===== src/rtl/primus_alu_arbiter.sv =====
// Round-robin arbiter sharing one pipelined ALU between N_REQ requesters.
// A tag pipeline tracks the owner of each in-flight operation so results can be routed back.
module primus_alu_arbiter #(
  parameter int N_REQ   = 2,
  parameter int DATA_W  = 16,
  parameter int OP_W    = 4,
  parameter int LATENCY = 3
) (
  input  logic                     clk_i,
  input  logic                     rst_i,
  input  logic [N_REQ-1:0]         req_valid_i,
  output logic [N_REQ-1:0]         req_ready_o,
  input  logic [N_REQ*OP_W-1:0]    req_op_i,
  input  logic [N_REQ*DATA_W-1:0]  req_a_i,
  input  logic [N_REQ*DATA_W-1:0]  req_b_i,
  output logic                     alu_valid_o,
  output logic [OP_W-1:0]          alu_op_o,
  output logic [DATA_W-1:0]        alu_a_o,
  output logic [DATA_W-1:0]        alu_b_o,
  input  logic                     alu_done_i,
  input  logic [DATA_W-1:0]        alu_result_i,
  output logic [N_REQ-1:0]         rsp_valid_o,
  output logic [DATA_W-1:0]        rsp_data_o,
  input  logic                     flush_i,
  output logic                     busy_o,
  output logic                     err_o
);

  localparam int ID_W = $clog2(N_REQ);
  localparam logic [ID_W-1:0] LAST_ID = ID_W'(N_REQ - 1);

  logic [ID_W-1:0] ptr_q;
  logic [ID_W-1:0] gnt_idx;
  logic [ID_W:0]   cand;
  logic            gnt_found;
  logic            hs;

  logic                          iss_vld_p0;
  logic [ID_W-1:0]               iss_id_p0;
  logic [LATENCY-1:0]            tag_vld_p1;
  logic [LATENCY-1:0]            tag_kill_p1;
  logic [LATENCY-1:0][ID_W-1:0]  tag_id_p1;

  logic            out_vld;
  logic            out_kill;
  logic [ID_W-1:0] out_id;

  // Arbitration: scan from ptr_q upward with wrap, first valid requester wins
  always_comb begin
    gnt_found = 1'b0;
    gnt_idx   = '0;
    cand      = '0;
    for (int k = 0; k < N_REQ; k++) begin
      cand = {1'b0, ptr_q} + (ID_W+1)'(k);
      if (cand >= (ID_W+1)'(N_REQ)) cand = cand - (ID_W+1)'(N_REQ);
      if (!gnt_found && req_valid_i[cand[ID_W-1:0]]) begin
        gnt_found = 1'b1;
        gnt_idx   = cand[ID_W-1:0];
      end
    end
  end

  // Reset gates the grant so every output reads zero while rst_i is high
  assign hs = gnt_found & ~flush_i & ~rst_i;

  always_comb begin
    req_ready_o = '0;
    if (hs) req_ready_o[gnt_idx] = 1'b1;
  end

  // Issue stage (p0) and tag pipeline (p1); tag stage LATENCY-1 lines up with alu_done_i
  always_ff @(posedge clk_i or posedge rst_i) begin
    if (rst_i) begin
      ptr_q       <= '0;
      iss_vld_p0  <= 1'b0;
      iss_id_p0   <= '0;
      alu_op_o    <= '0;
      alu_a_o     <= '0;
      alu_b_o     <= '0;
      tag_vld_p1  <= '0;
      tag_kill_p1 <= '0;
      tag_id_p1   <= '0;
    end else begin
      if (hs) begin
        ptr_q     <= (gnt_idx == LAST_ID) ? '0 : gnt_idx + ID_W'(1);
        iss_id_p0 <= gnt_idx;
        alu_op_o  <= req_op_i[gnt_idx*OP_W +: OP_W];
        alu_a_o   <= req_a_i[gnt_idx*DATA_W +: DATA_W];
        alu_b_o   <= req_b_i[gnt_idx*DATA_W +: DATA_W];
      end
      iss_vld_p0     <= hs;
      tag_vld_p1[0]  <= iss_vld_p0;
      tag_kill_p1[0] <= flush_i;
      tag_id_p1[0]   <= iss_id_p0;
      for (int i = 1; i < LATENCY; i++) begin
        tag_vld_p1[i]  <= tag_vld_p1[i-1];
        tag_kill_p1[i] <= tag_kill_p1[i-1] | flush_i;
        tag_id_p1[i]   <= tag_id_p1[i-1];
      end
    end
  end

  assign alu_valid_o = iss_vld_p0;
  assign out_vld     = tag_vld_p1[LATENCY-1];
  assign out_kill    = tag_kill_p1[LATENCY-1] | flush_i;
  assign out_id      = tag_id_p1[LATENCY-1];
  assign busy_o      = iss_vld_p0 | (|tag_vld_p1);

  // Response stage (p2): route result to its owner, flag done/tag disagreement
  always_ff @(posedge clk_i or posedge rst_i) begin
    if (rst_i) begin
      rsp_valid_o <= '0;
      rsp_data_o  <= '0;
      err_o       <= 1'b0;
    end else begin
      rsp_valid_o <= '0;
      if (alu_done_i && out_vld && !out_kill) begin
        rsp_valid_o[out_id] <= 1'b1;
        rsp_data_o          <= alu_result_i;
      end
      err_o <= err_o | (alu_done_i & ~out_vld) | (~alu_done_i & out_vld & ~out_kill);
    end
  end

endmodule


===== config.mk =====
export PLATFORM = asap7
export DESIGN_NAME = primus_alu_arbiter
export DESIGN_NICKNAME = d
export VERILOG_FILES = /design/src/rtl/primus_alu_arbiter.sv
export SDC_FILE = /design/constraint.sdc
export NUM_CORES = 1
export LEC_CHECK = 0
export BUFFER_PORTS_ARGS = -buffer_cell BUFx2_ASAP7_75t_R
export CAP_MARGIN = 20
export CORE_MARGIN = 2.5
export CORE_UTILIZATION = 48
export CORNER = TC
export CTS_CLUSTER_SIZE = 24
export DETAILED_ROUTE_END_ITERATION = 12
export PLACE_DENSITY_LB_ADDON = 0.2
export SETUP_SLACK_MARGIN = 30.0
export SLEW_MARGIN = 15
export SYNTH_ARGS = -nofsm -noshare
export SYNTH_HDL_FRONTEND = slang
export SYNTH_SLANG_ARGS = --single-unit

===== constraint.sdc =====
# times in ps, capacitances in fF
create_clock -name clk_i -period 300 [get_ports clk_i]
set_clock_uncertainty 20 [all_clocks]
set_input_delay 30 -clock clk_i [delete_from_list [all_inputs] [get_ports clk_i]]
set_output_delay 30 -clock clk_i [all_outputs]
set_load 2 [all_outputs]

==> results.md, run 1 <==
- TNS Setup: 0 ps
- CP max FO: 13
- Final HPWL from detailed placement: 968 um
- Remaining Overflow, GRT: 0
- GRT Util Overall: 0.0829
- Drt total wl: 1.92 mm
- Largest family of logic cells by synthesized area: compound AO/OA/AOI/OAI gates
- Rel. slew slack: 0.609
- Routed vias: 4949
- Initial Util: 0.507
- Vias in the first global route: 3902
- Total power: 0.000718 W
- Worst r2r path cells: 6
- Area of the multi-input gates: 11.4 sq um
- Root Buffer: BUFx2
- Max Slew Vio Count: 0
- Synthesis warning total: 1
- GP Congestion: 0.535
- Pwr dens: 9680 mW/mm^2
- Area grow syn2layout: 76.8%
- RR Startpoint: ptr_q
- Hold EP: alu_op_o[1]
- Crit path buf inv count: 4
- Period utilisation layout: 0.932
- Clock transition at the registers of the reported paths: 40 ps
- Final Setup Violations: 0
- Core Util, Final: 0.897
- CP most frequent cell: BUFx3
- Cell Rows: 33
- Clk buf depth: 2
- Largest net degree at the start of global routing: 41
- Critical path class: flip-flop to flip-flop
- Worst Tran Pin Value: 125 ps
- Wirelength per Cell: 2.56 um
- Fmax: 3580 MHz
- Die Footprint: 206 sq um
- Core area: 82.8 sq um
- Worst setup SP type: flip-flop
- Ratio of cells with drive above 1 in the final layout: 0.662
- Maximum VDD drop: 3.40 mV
- Compound-Gate Fraction of Synth Area: 0.206
- Crit path required time: 341 ps
- IO buf count: 152
- Iteration-0 DRC Markers: 175
- Simple-gate share of the synthesized area: 0.0632
- Sequential element share of the synthesized area: 0.605
- DRC Markers: 0
- CTS tree: done
- DRT Pass-1 Iters: 4
- Placed cell count: 513
- Final ANT Viol Nets: 0
- Synthesized area per cell: 0.173 sq um
- Worst path arrival time: 321 ps
- Clock Latency Late Sink: 66 ps
- Hold depth: 4
- Outcome: finished clean
- Tmin final: 280 ps
- Filler cell count in the final layout: 236
- Count of cell types in the netlist: 18
- H-tree depth: 3
- Hold Crit Class: input pin to flip-flop
- Wl on M2: 499 um
- FF+latch count, synth: 67
- M3 wire length: 913 um
- Reg2Reg Setup Slack: 20 ps
- CP cell instances: INVx1, OA211x2, BUFx3, BUFx3, AO222x2, BUFx2
- Max incr delay on CP: 76 ps
- Max-cap violations: 0
- Die X: 14.4 um
- First-pass GRT wire length: 2.18 mm
- Critical R2R Capture: alu_a_o[13]
- Register area: 25.4 sq um
- Crit-path leading delay family: buffers and inverters
- Layout Cells excl Fill: 749
- Kind of end point of the critical path: flip-flop
- CTS buffer count: 9
- Post-synthesis xor/xnor area fraction: 0
- Adder-Cell Fraction of Synth Area: 0
- Hold_sp: req_op_i[1]
- Clk sink count: 67
- Total leakage power: 52.6 nW
- Final net count: 772
- Synth Cell Area: 42.0 sq um
- Cell count after synthesis: 243
- Ant diodes: 0
- DIE HEIGHT: 14.4 um
- I/O pin cnt: 153
- Vias/cell: 6.61
- RSZ-0062 raised after global routing: true
- CP max-delay cell: DFFASRHQNx1
- Wire length on M4: 344 um
- Final Hold Fails: 0
## what timing repair did
item / in CTS / in global routing
gates cloned: 1 / 0
resized for setup: 2 / 1
pin swaps: 2 / 1
hold buffers: 107 / 103
setup buffers: 3 / 6
setup endpoints to repair: 3 / 3
hold endpoints to repair: 83 / 38
## metal layers
layer	vias up	share of wire	global-route usage
M7	-	0	0
M6	0	0	0
M5	2	0.084	0.0482
M4	133	0.18	0.0640
M3	658	0.48	0.161
M2	2489	0.26	0.137
M1	1667	-	-
## how the worst max path moves through the flow
stage,start,endpoint,slack (ps),cells past startpoint
finish,ptr_q,alu_a_o[13],20,6
global route,ptr_q,req_ready_o[1],21,3
CTS,ptr_q,req_ready_o[0],9,2
detailed placement,flush_i,req_ready_o[0],48,4
global placement,flush_i,req_ready_o[0],51,4
floorplan,tag_vld_p1[2],rsp_data_o[12],58,6
## sequential cells by signal (all words and copies together), names as in the netlist
signal,cells
tag_kill_p1,3
alu_op_o,4
out_id,1
rsp_valid_o,2
tag_vld_p1,3
iss_id_p0,1
alu_a_o,16
alu_valid_o,1
rsp_data_o,16
alu_b_o,16
tag_id_p1,2
err_o,1
ptr_q,1
## worst min-delay path: cells and delay by family
kind	cells	cell delay, ps
buffers and inverters	3	51
AOI/OAI and AO/OA	1	27
## synthesized netlist by cell type (all sizes together)
cell	count	area, sq um
INV	72	3.15
DFFASRHQN	67	25.4
AO222	36	6.30
BUF	20	2.10
OA21	16	1.63
OR5	16	1.87
AO21	4	0.350
AND2	2	0.175
AND4	2	0.204
NAND2	2	0.175
OA211	2	0.233
AND3	1	0.0875
NOR2	1	0.146
OAI21	1	0.117
TIEHI	1	0.0437
## placed cells by master (no fill, tap or decap)
cell / n
BUFx2: 370
AND4x1: 2
AO21x1: 4
AND3x1: 1
AO222x2: 36
BUFx3: 13
NAND2x1: 2
INVx1: 71
BUFx8: 2
OR5x1: 16
NOR2x2: 1
INVx2: 1
AND2x2: 2
INVx3: 3
BUFx6f: 2
OA21x2: 16
INVx5: 1
TIEHIx1: 67
INVx6: 1
OA211x2: 3
BUFx10: 1
DFFASRHQNx1: 67
OAI21x1: 1
## report_power, final
part	switching, W	internal (W)	total [W]
clock network	0.000106	0.0000609	0.000167
registers	0.0000173	0.000260	0.000278
logic	0.000128	0.000146	0.000274
## kinds of logic after synthesis
group / count (synthesis)
AOI/OAI and AO/OA: 59
buffers and inverters: 92
and+or+nand+nor: 24
DFF: 67
other: 1
## stage by stage
stage	setup slack (ps)	cell area (sq um)	hold slack, ps
2_1_floorplan	58.4	44.9	-0.376
3_3_place_gp	50.6	56.5	22.5
3_5_place_dp	48.3	56.5	22.8
4_1_cts	9.05	66.2	-33.1
5_1_grt	20.8	74.2	-3.98
6_report	20.4	74.2	0.576
## cell type report
class                      count  area share
clock buffer                  11      0.0136
multi-input combinational     84       0.154
timing repair buffer         377       0.377
tie                           67      0.0395
inverter                      72      0.0426
clock inverter                 5     0.00589
sequential                    67       0.342
tap                           66      0.0259
No activity file was read; power rests on OpenSTA's default activity.
==> run 2, diff against run 1 <==
--- a/config.mk
+++ b/config.mk
@@ -16,2 +16,3 @@
 export SETUP_SLACK_MARGIN = 30.0
+export SKIP_LAST_GASP = 1
 export SLEW_MARGIN = 15
==> constraint.sdc (replaced) <==
# times in ps, capacitances in fF
create_clock -name clk_i -period 300 [get_ports clk_i]
set_clock_uncertainty 20 [all_clocks]
set_input_delay 0 -clock clk_i [delete_from_list [all_inputs] [get_ports clk_i]]
set_output_delay 0 -clock clk_i [all_outputs]
set_load 2 [all_outputs]
==> run 2 against run 1 <==
Net effect: largest power group unchanged; register-to-register slack hardly changed; non-clock buffer count is 24 higher; critical path type is now flip-flop to output pin; the run now ends with hold timing unresolved; utilization is 2.0 points higher; wire length is 0.26% higher; cell area is 2.3% higher.
==> results.md, run 2 (synthesis results as in run 1) <==
- DIE HEIGHT: 14.4 um
- Worst r2r path cells: 6
- Placed cell count: 512
- Final Setup Violations: 0
- Critical R2R Capture: alu_b_o[2]
- Layout Cells excl Fill: 772
- Hold depth: 4
- Reg2Reg Setup Slack: 21 ps
- Min Hold Slack: -30.6 ps
- Crit path required time: 280 ps
- IO buf count: 152
- P_sw: 0.000250 W
- Kind of end point of the critical path: output pin
- Tmin final: 291 ps
- Clock power share: 0.241
- RSZ-0062 raised after global routing: true
- TNS Setup: 0 ps
- Register area: 25.4 sq um
- Hold Crit Class: input pin to flip-flop
- Wirelength per Cell: 2.49 um
- Pwr dens: 9440 mW/mm^2
- Rel. slew slack: 0.560
- GP Congestion: 0.535
- Hold_sp: req_a_i[10]
- Pint: 0.000467 W
- Total leakage power: 55.5 nW
- Clock transition at the registers of the reported paths: 42 ps
- Fmax: 3440 MHz
- Commonest cells after routing, fill and taps aside: BUFx2 (397), INVx1 (71), DFFASRHQNx1 (67), TIEHIx1 (67), AO222x2 (36)
- Ratio of cells with drive above 1 in the final layout: 0.673
- Final Hold Fails: 36
- Core area: 82.8 sq um
- Sw frac: 0.348
- Max-cap violations: 0
- Die X: 14.4 um
- GRT Util Overall: 0.0768
- Total power: 0.000717 W
- Register share of total power: 0.386
- Commonest non-fill, non-tap cell in the layout: BUFx2
- Ant diodes: 0
- RR Startpoint: ptr_q
- Final net count: 795
- I/O pin cnt: 153
- Vias in the first global route: 3768
- Filler cell count in the final layout: 252
- Final ANT Viol Nets: 0
- Drt total wl: 1.92 mm
- Die Footprint: 206 sq um
- Largest registers: alu_a_o x16, alu_b_o x16, rsp_data_o x16
- Critical path class: flip-flop to output pin
- Cell Rows: 33
- Combinational share of power: 0.373
- Max incr delay on CP: 85 ps
- Max Slew Vio Count: 0
- Iteration-0 DRC Markers: 155
- Outcome: complete, but fails checks
- Clk buf depth: 2
- CP max FO: 38
- Worst Tran Pin Value: 141 ps
- Remaining Overflow, GRT: 0
- Maximum VDD drop: 4.17 mV
- CP max-delay cell: OA211x2
- Worst path arrival time: 271 ps
- Root Buffer: BUFx2
- Period utilisation layout: 0.969
- Area of the multi-input gates: 11.3 sq um
- Core Util, Final: 0.917
- DRT Pass-1 Iters: 4
- Final HPWL from detailed placement: 974 um
- Largest net degree at the start of global routing: 39
- Initial Util: 0.507
- Failing checks: hold timing
- Worst Setup SP: ptr_q
- First-pass GRT wire length: 2.02 mm
- Vias/cell: 6.59
- Clock Latency Late Sink: 65 ps
- Area grow syn2layout: 80.8%
- Clk sink count: 67
- CTS buffer count: 9
- CTS tree: done
- DRC Markers: 0
- H-tree depth: 3
- Routed vias: 5090
- Hold EP: alu_a_o[10]
- Worst setup SP type: flip-flop
- CP cell instances: OA211x2, BUFx2
## run 2: cell count changes in the layout (fill, tap and decap cells not counted)
cell and delta:
BUFx10 +1, INVx6 -1, OA211x2 -1, BUFx3 -4, BUFx12f +1, BUFx2 +27, INVx4 +1, BUFx4 +1
BUFx8 -2
## run 2: worst max-delay path: cells and delay by family (launching register included)
family                 cells  cell delay [ps]
DFF                        1               70
AOI/OAI and AO/OA          1               85
buffers and inverters      1               47
## run 2: per-stage QoR
stage | worst slack, ps | hold slack (ps) | instance area, sq um
global route | 3.28 | -33.5 | 75.9
global placement | 53.4 | 10.2 | 56.3
floorplan | 58.4 | -30.4 | 44.9
CTS | 21.1 | -63.5 | 65.8
detailed placement | 49.5 | 10.3 | 56.3
finish | 9.38 | -30.6 | 75.9
## run 2: worst max path at each step
| stage | depth (start not counted) | slack, ps | end |
|---|---|---|---|
| 2_1_floorplan | 6 | 58 | rsp_data_o[12] |
| 3_3_place_gp | 5 | 53 | rsp_data_o[0] |
| 3_5_place_dp | 5 | 49 | rsp_data_o[3] |
| 4_1_cts | 2 | 21 | req_ready_o[0] |
| 5_1_grt | 2 | 3 | req_ready_o[0] |
| 6_report | 2 | 9 | req_ready_o[0] |
## run 2: area by class of cell
class | count | area share
inverters | 72 | 0.0417
flip-flops and latches | 67 | 0.335
repair buffers | 401 | 0.392
clock buffers | 11 | 0.0140
multi-input cells | 83 | 0.149
well taps | 66 | 0.0254
clock inverters | 5 | 0.00538
tie cells | 67 | 0.0386
## run 2: per-layer routing
layer  global-route usage  wire length, um
M3                  0.145              925
M7                      0                0
M4                 0.0625              369
M5                 0.0444              165
M2                  0.130              464
M6                      0                0
## run 2: what timing repair did
| item | 4_1_cts | 5_1_grt |
|---|---|---|
| hold buffers | 108 | 129 |
| gates resized for setup | 1 | 3 |
| pin swaps | 0 | 1 |
| endpoints found under the setup margin | 2 | 2 |
| gates cloned | 0 | 1 |
| endpoints found under the hold margin | 89 | 50 |
| setup buffers | 0 | 6 |
## run 2: power groups by stage
| stage | registers [W] | logic [W] | clock network (W) |
|---|---|---|---|
| 3_5_place_dp | 0.000281 | 0.000199 | 0 |
| 4_1_cts | 0.000274 | 0.000221 | 0.000165 |
| 2_1_floorplan | 0.000279 | 0.000123 | 0 |
| 3_3_place_gp | 0.000280 | 0.000197 | 0 |
| 5_1_grt | 0.000278 | 0.000277 | 0.000177 |
| 6_report | 0.000277 | 0.000267 | 0.000172 |
==> run 3, diff against run 2 <==
HOLD_SLACK_MARGIN = 10.0   (was not set)
==> run 3 against run 2 <==
Net effect: the flow still finishes with violations (hold timing); clock-buffer cell count did not move; cell area barely moved; global-route usage barely moved; die area did not move; register-to-register slack improved by 2 ps; critical path type unchanged; largest power group unchanged.
==> results.md, run 3 (synthesis results as in run 1) <==
- Commonest non-fill, non-tap cell in the layout: BUFx2
- Placed cell count: 512
- Worst setup SP type: flip-flop
- Worst Setup SP: ptr_q
- GP Congestion: 0.535
- Layout Cells excl Fill: 771
- M3 wire length: 918 um
- Wirelength per Cell: 2.49 um
- Combinational share of power: 0.369
- Total power: 0.000708 W
- Wire length on M4: 350 um
- Root Buffer: BUFx2
- Largest net degree at the start of global routing: 39
- Core area: 82.8 sq um
- I/O pin cnt: 153
- Wl on M2: 493 um
- CTS buffer count: 9
- Max incr delay on CP: 83 ps
- DRT Pass-1 Iters: 4
- Worst Tran Pin Value: 143 ps
- Post-DP Area: 56.3 sq um
- Clk buf depth: 2
- Crit path buf inv count: 1
- DIE HEIGHT: 14.4 um
- CP Depth: 2
- CP max FO: 38
- Max Slew Vio Count: 0
- Kind of end point of the critical path: output pin
- Ratio of cells with drive above 1 in the final layout: 0.672
- Min Hold Slack: -33.4 ps
- Area grow syn2layout: 80.7%
- Clock power share: 0.239
- Pint: 0.000463 W
- Die Footprint: 206 sq um
- H-tree depth: 3
- Final Setup Violations: 0
- Outcome: complete, but fails checks
- Rel. slew slack: 0.553
- Core Util, Final: 0.916
- RSZ-0062 raised after global routing: true
- Routed vias: 4981
- GRT Util Overall: 0.0763
- Final net count: 794
- Hold_sp: req_b_i[26]
- Worst r2r path cells: 6
- Critical R2R Capture: alu_a_o[0]
- Total leakage power: 55.4 nW
- Final ANT Viol Nets: 0
- Fin area: 75.8 sq um
- Hold Crit Class: input pin to flip-flop
- Cell Rows: 33
- Sw frac: 0.346
- Critical path class: flip-flop to output pin
- Vias/cell: 6.46
- Worst path arrival time: 271 ps
- TNS Setup: 0 ps
- Pwr dens: 9330 mW/mm^2
- Die X: 14.4 um
- Max-cap violations: 0
- Failing checks: hold timing
- Crit-path leading delay family: compound AO/OA/AOI/OAI gates
- Largest registers: alu_a_o x16, alu_b_o x16, rsp_data_o x16
- Final Hold Fails: 36
- P_sw: 0.000245 W
- Clock Latency Late Sink: 65 ps
- Final HPWL from detailed placement: 974 um
- DRC Markers: 0
- Initial Util: 0.507
- Tmin final: 291 ps
- RR Startpoint: ptr_q
- First-pass GRT wire length: 2.01 mm
- CP max-delay cell: OA211x2
- Commonest cells after routing, fill and taps aside: BUFx2 (396), INVx1 (71), DFFASRHQNx1 (67), TIEHIx1 (67), AO222x2 (36)
- Reg2Reg Setup Slack: 23 ps
- CP cell instances: OA211x2, BUFx2
- Setup crit end: req_ready_o[0]
- Fmax: 3440 MHz
- Clock transition at the registers of the reported paths: 40 ps
- IO buf count: 152
- Ant diodes: 0
- Iteration-0 DRC Markers: 214
- Period utilisation layout: 0.969
- Maximum VDD drop: 3.68 mV
- Remaining Overflow, GRT: 0
- Vias in the first global route: 3753
- Clk sink count: 67
- Register share of total power: 0.392
- CTS tree: done
- Drt total wl: 1.92 mm
- Crit path required time: 280 ps
==> run 3: cell type report <==
type / instances / area, sq um
multi-input cells: 83 / 11.3
well taps: 66 / 1.92
tie cells: 67 / 2.93
clock buffers: 11 / 1.06
clock inverters: 5 / 0.408
repair buffers: 400 / 29.7
flip-flops and latches: 67 / 25.4
inverters: 72 / 3.16
fillers: 241 / 6.93
==> run 3: repair_timing <==
item                                    in CTS  in global routing
gates cloned                                 0                  1
resized for setup                            1                  3
endpoints found under the hold margin      116                 51
hold buffers                               106                130
setup buffers                                0                  6
pin swaps                                    0                  1
endpoints found under the setup margin       2                  2
==> run 3: worst min-delay path by stage <==
stage                           to  slack (ps)  cells past startpoint
floorplan           tag_kill_p1[0]         -30                      0
global placement        alu_b_o[5]          10                      2
detailed placement     alu_b_o[11]          10                      2
CTS                     alu_b_o[7]         -64                      2
global route           alu_b_o[10]         -36                      4
finish                 alu_b_o[10]         -33                      4
==> run 3: worst reg2reg max path, delay by kind of cell (launching register included) <==
family                 cells  stage delay [ps]
buffers and inverters      4               93
AOI/OAI and AO/OA          2               90
DFF                        1               67
==> run 3: power groups by stage <==
stage	clock, W	sequential, W	combinational (W)
4_1_cts	0.000165	0.000274	0.000221
5_1_grt	0.000176	0.000278	0.000272
3_5_place_dp	0	0.000281	0.000199
6_report	0.000169	0.000277	0.000261
2_1_floorplan	0	0.000279	0.000123
3_3_place_gp	0	0.000280	0.000197
==> run 3: through the flow <==
step	hold WS (ps)	worst slack, ps
6_report	-33.4	9.41
2_1_floorplan	-30.4	58.4
3_5_place_dp	10.3	49.5
3_3_place_gp	10.2	53.4
4_1_cts	-63.5	21.1
5_1_grt	-36.3	0.687
==> run 3: metal layers <==
layer / vias to the layer above / part of all wire / track usage
M6: 0 / 0 / 0
M5: 0 / 0.081 / 0.0440
M1: 1708 / - / -
M2: 2521 / 0.26 / 0.129
M4: 101 / 0.18 / 0.0627
M3: 651 / 0.48 / 0.143
M7: - / 0 / 0
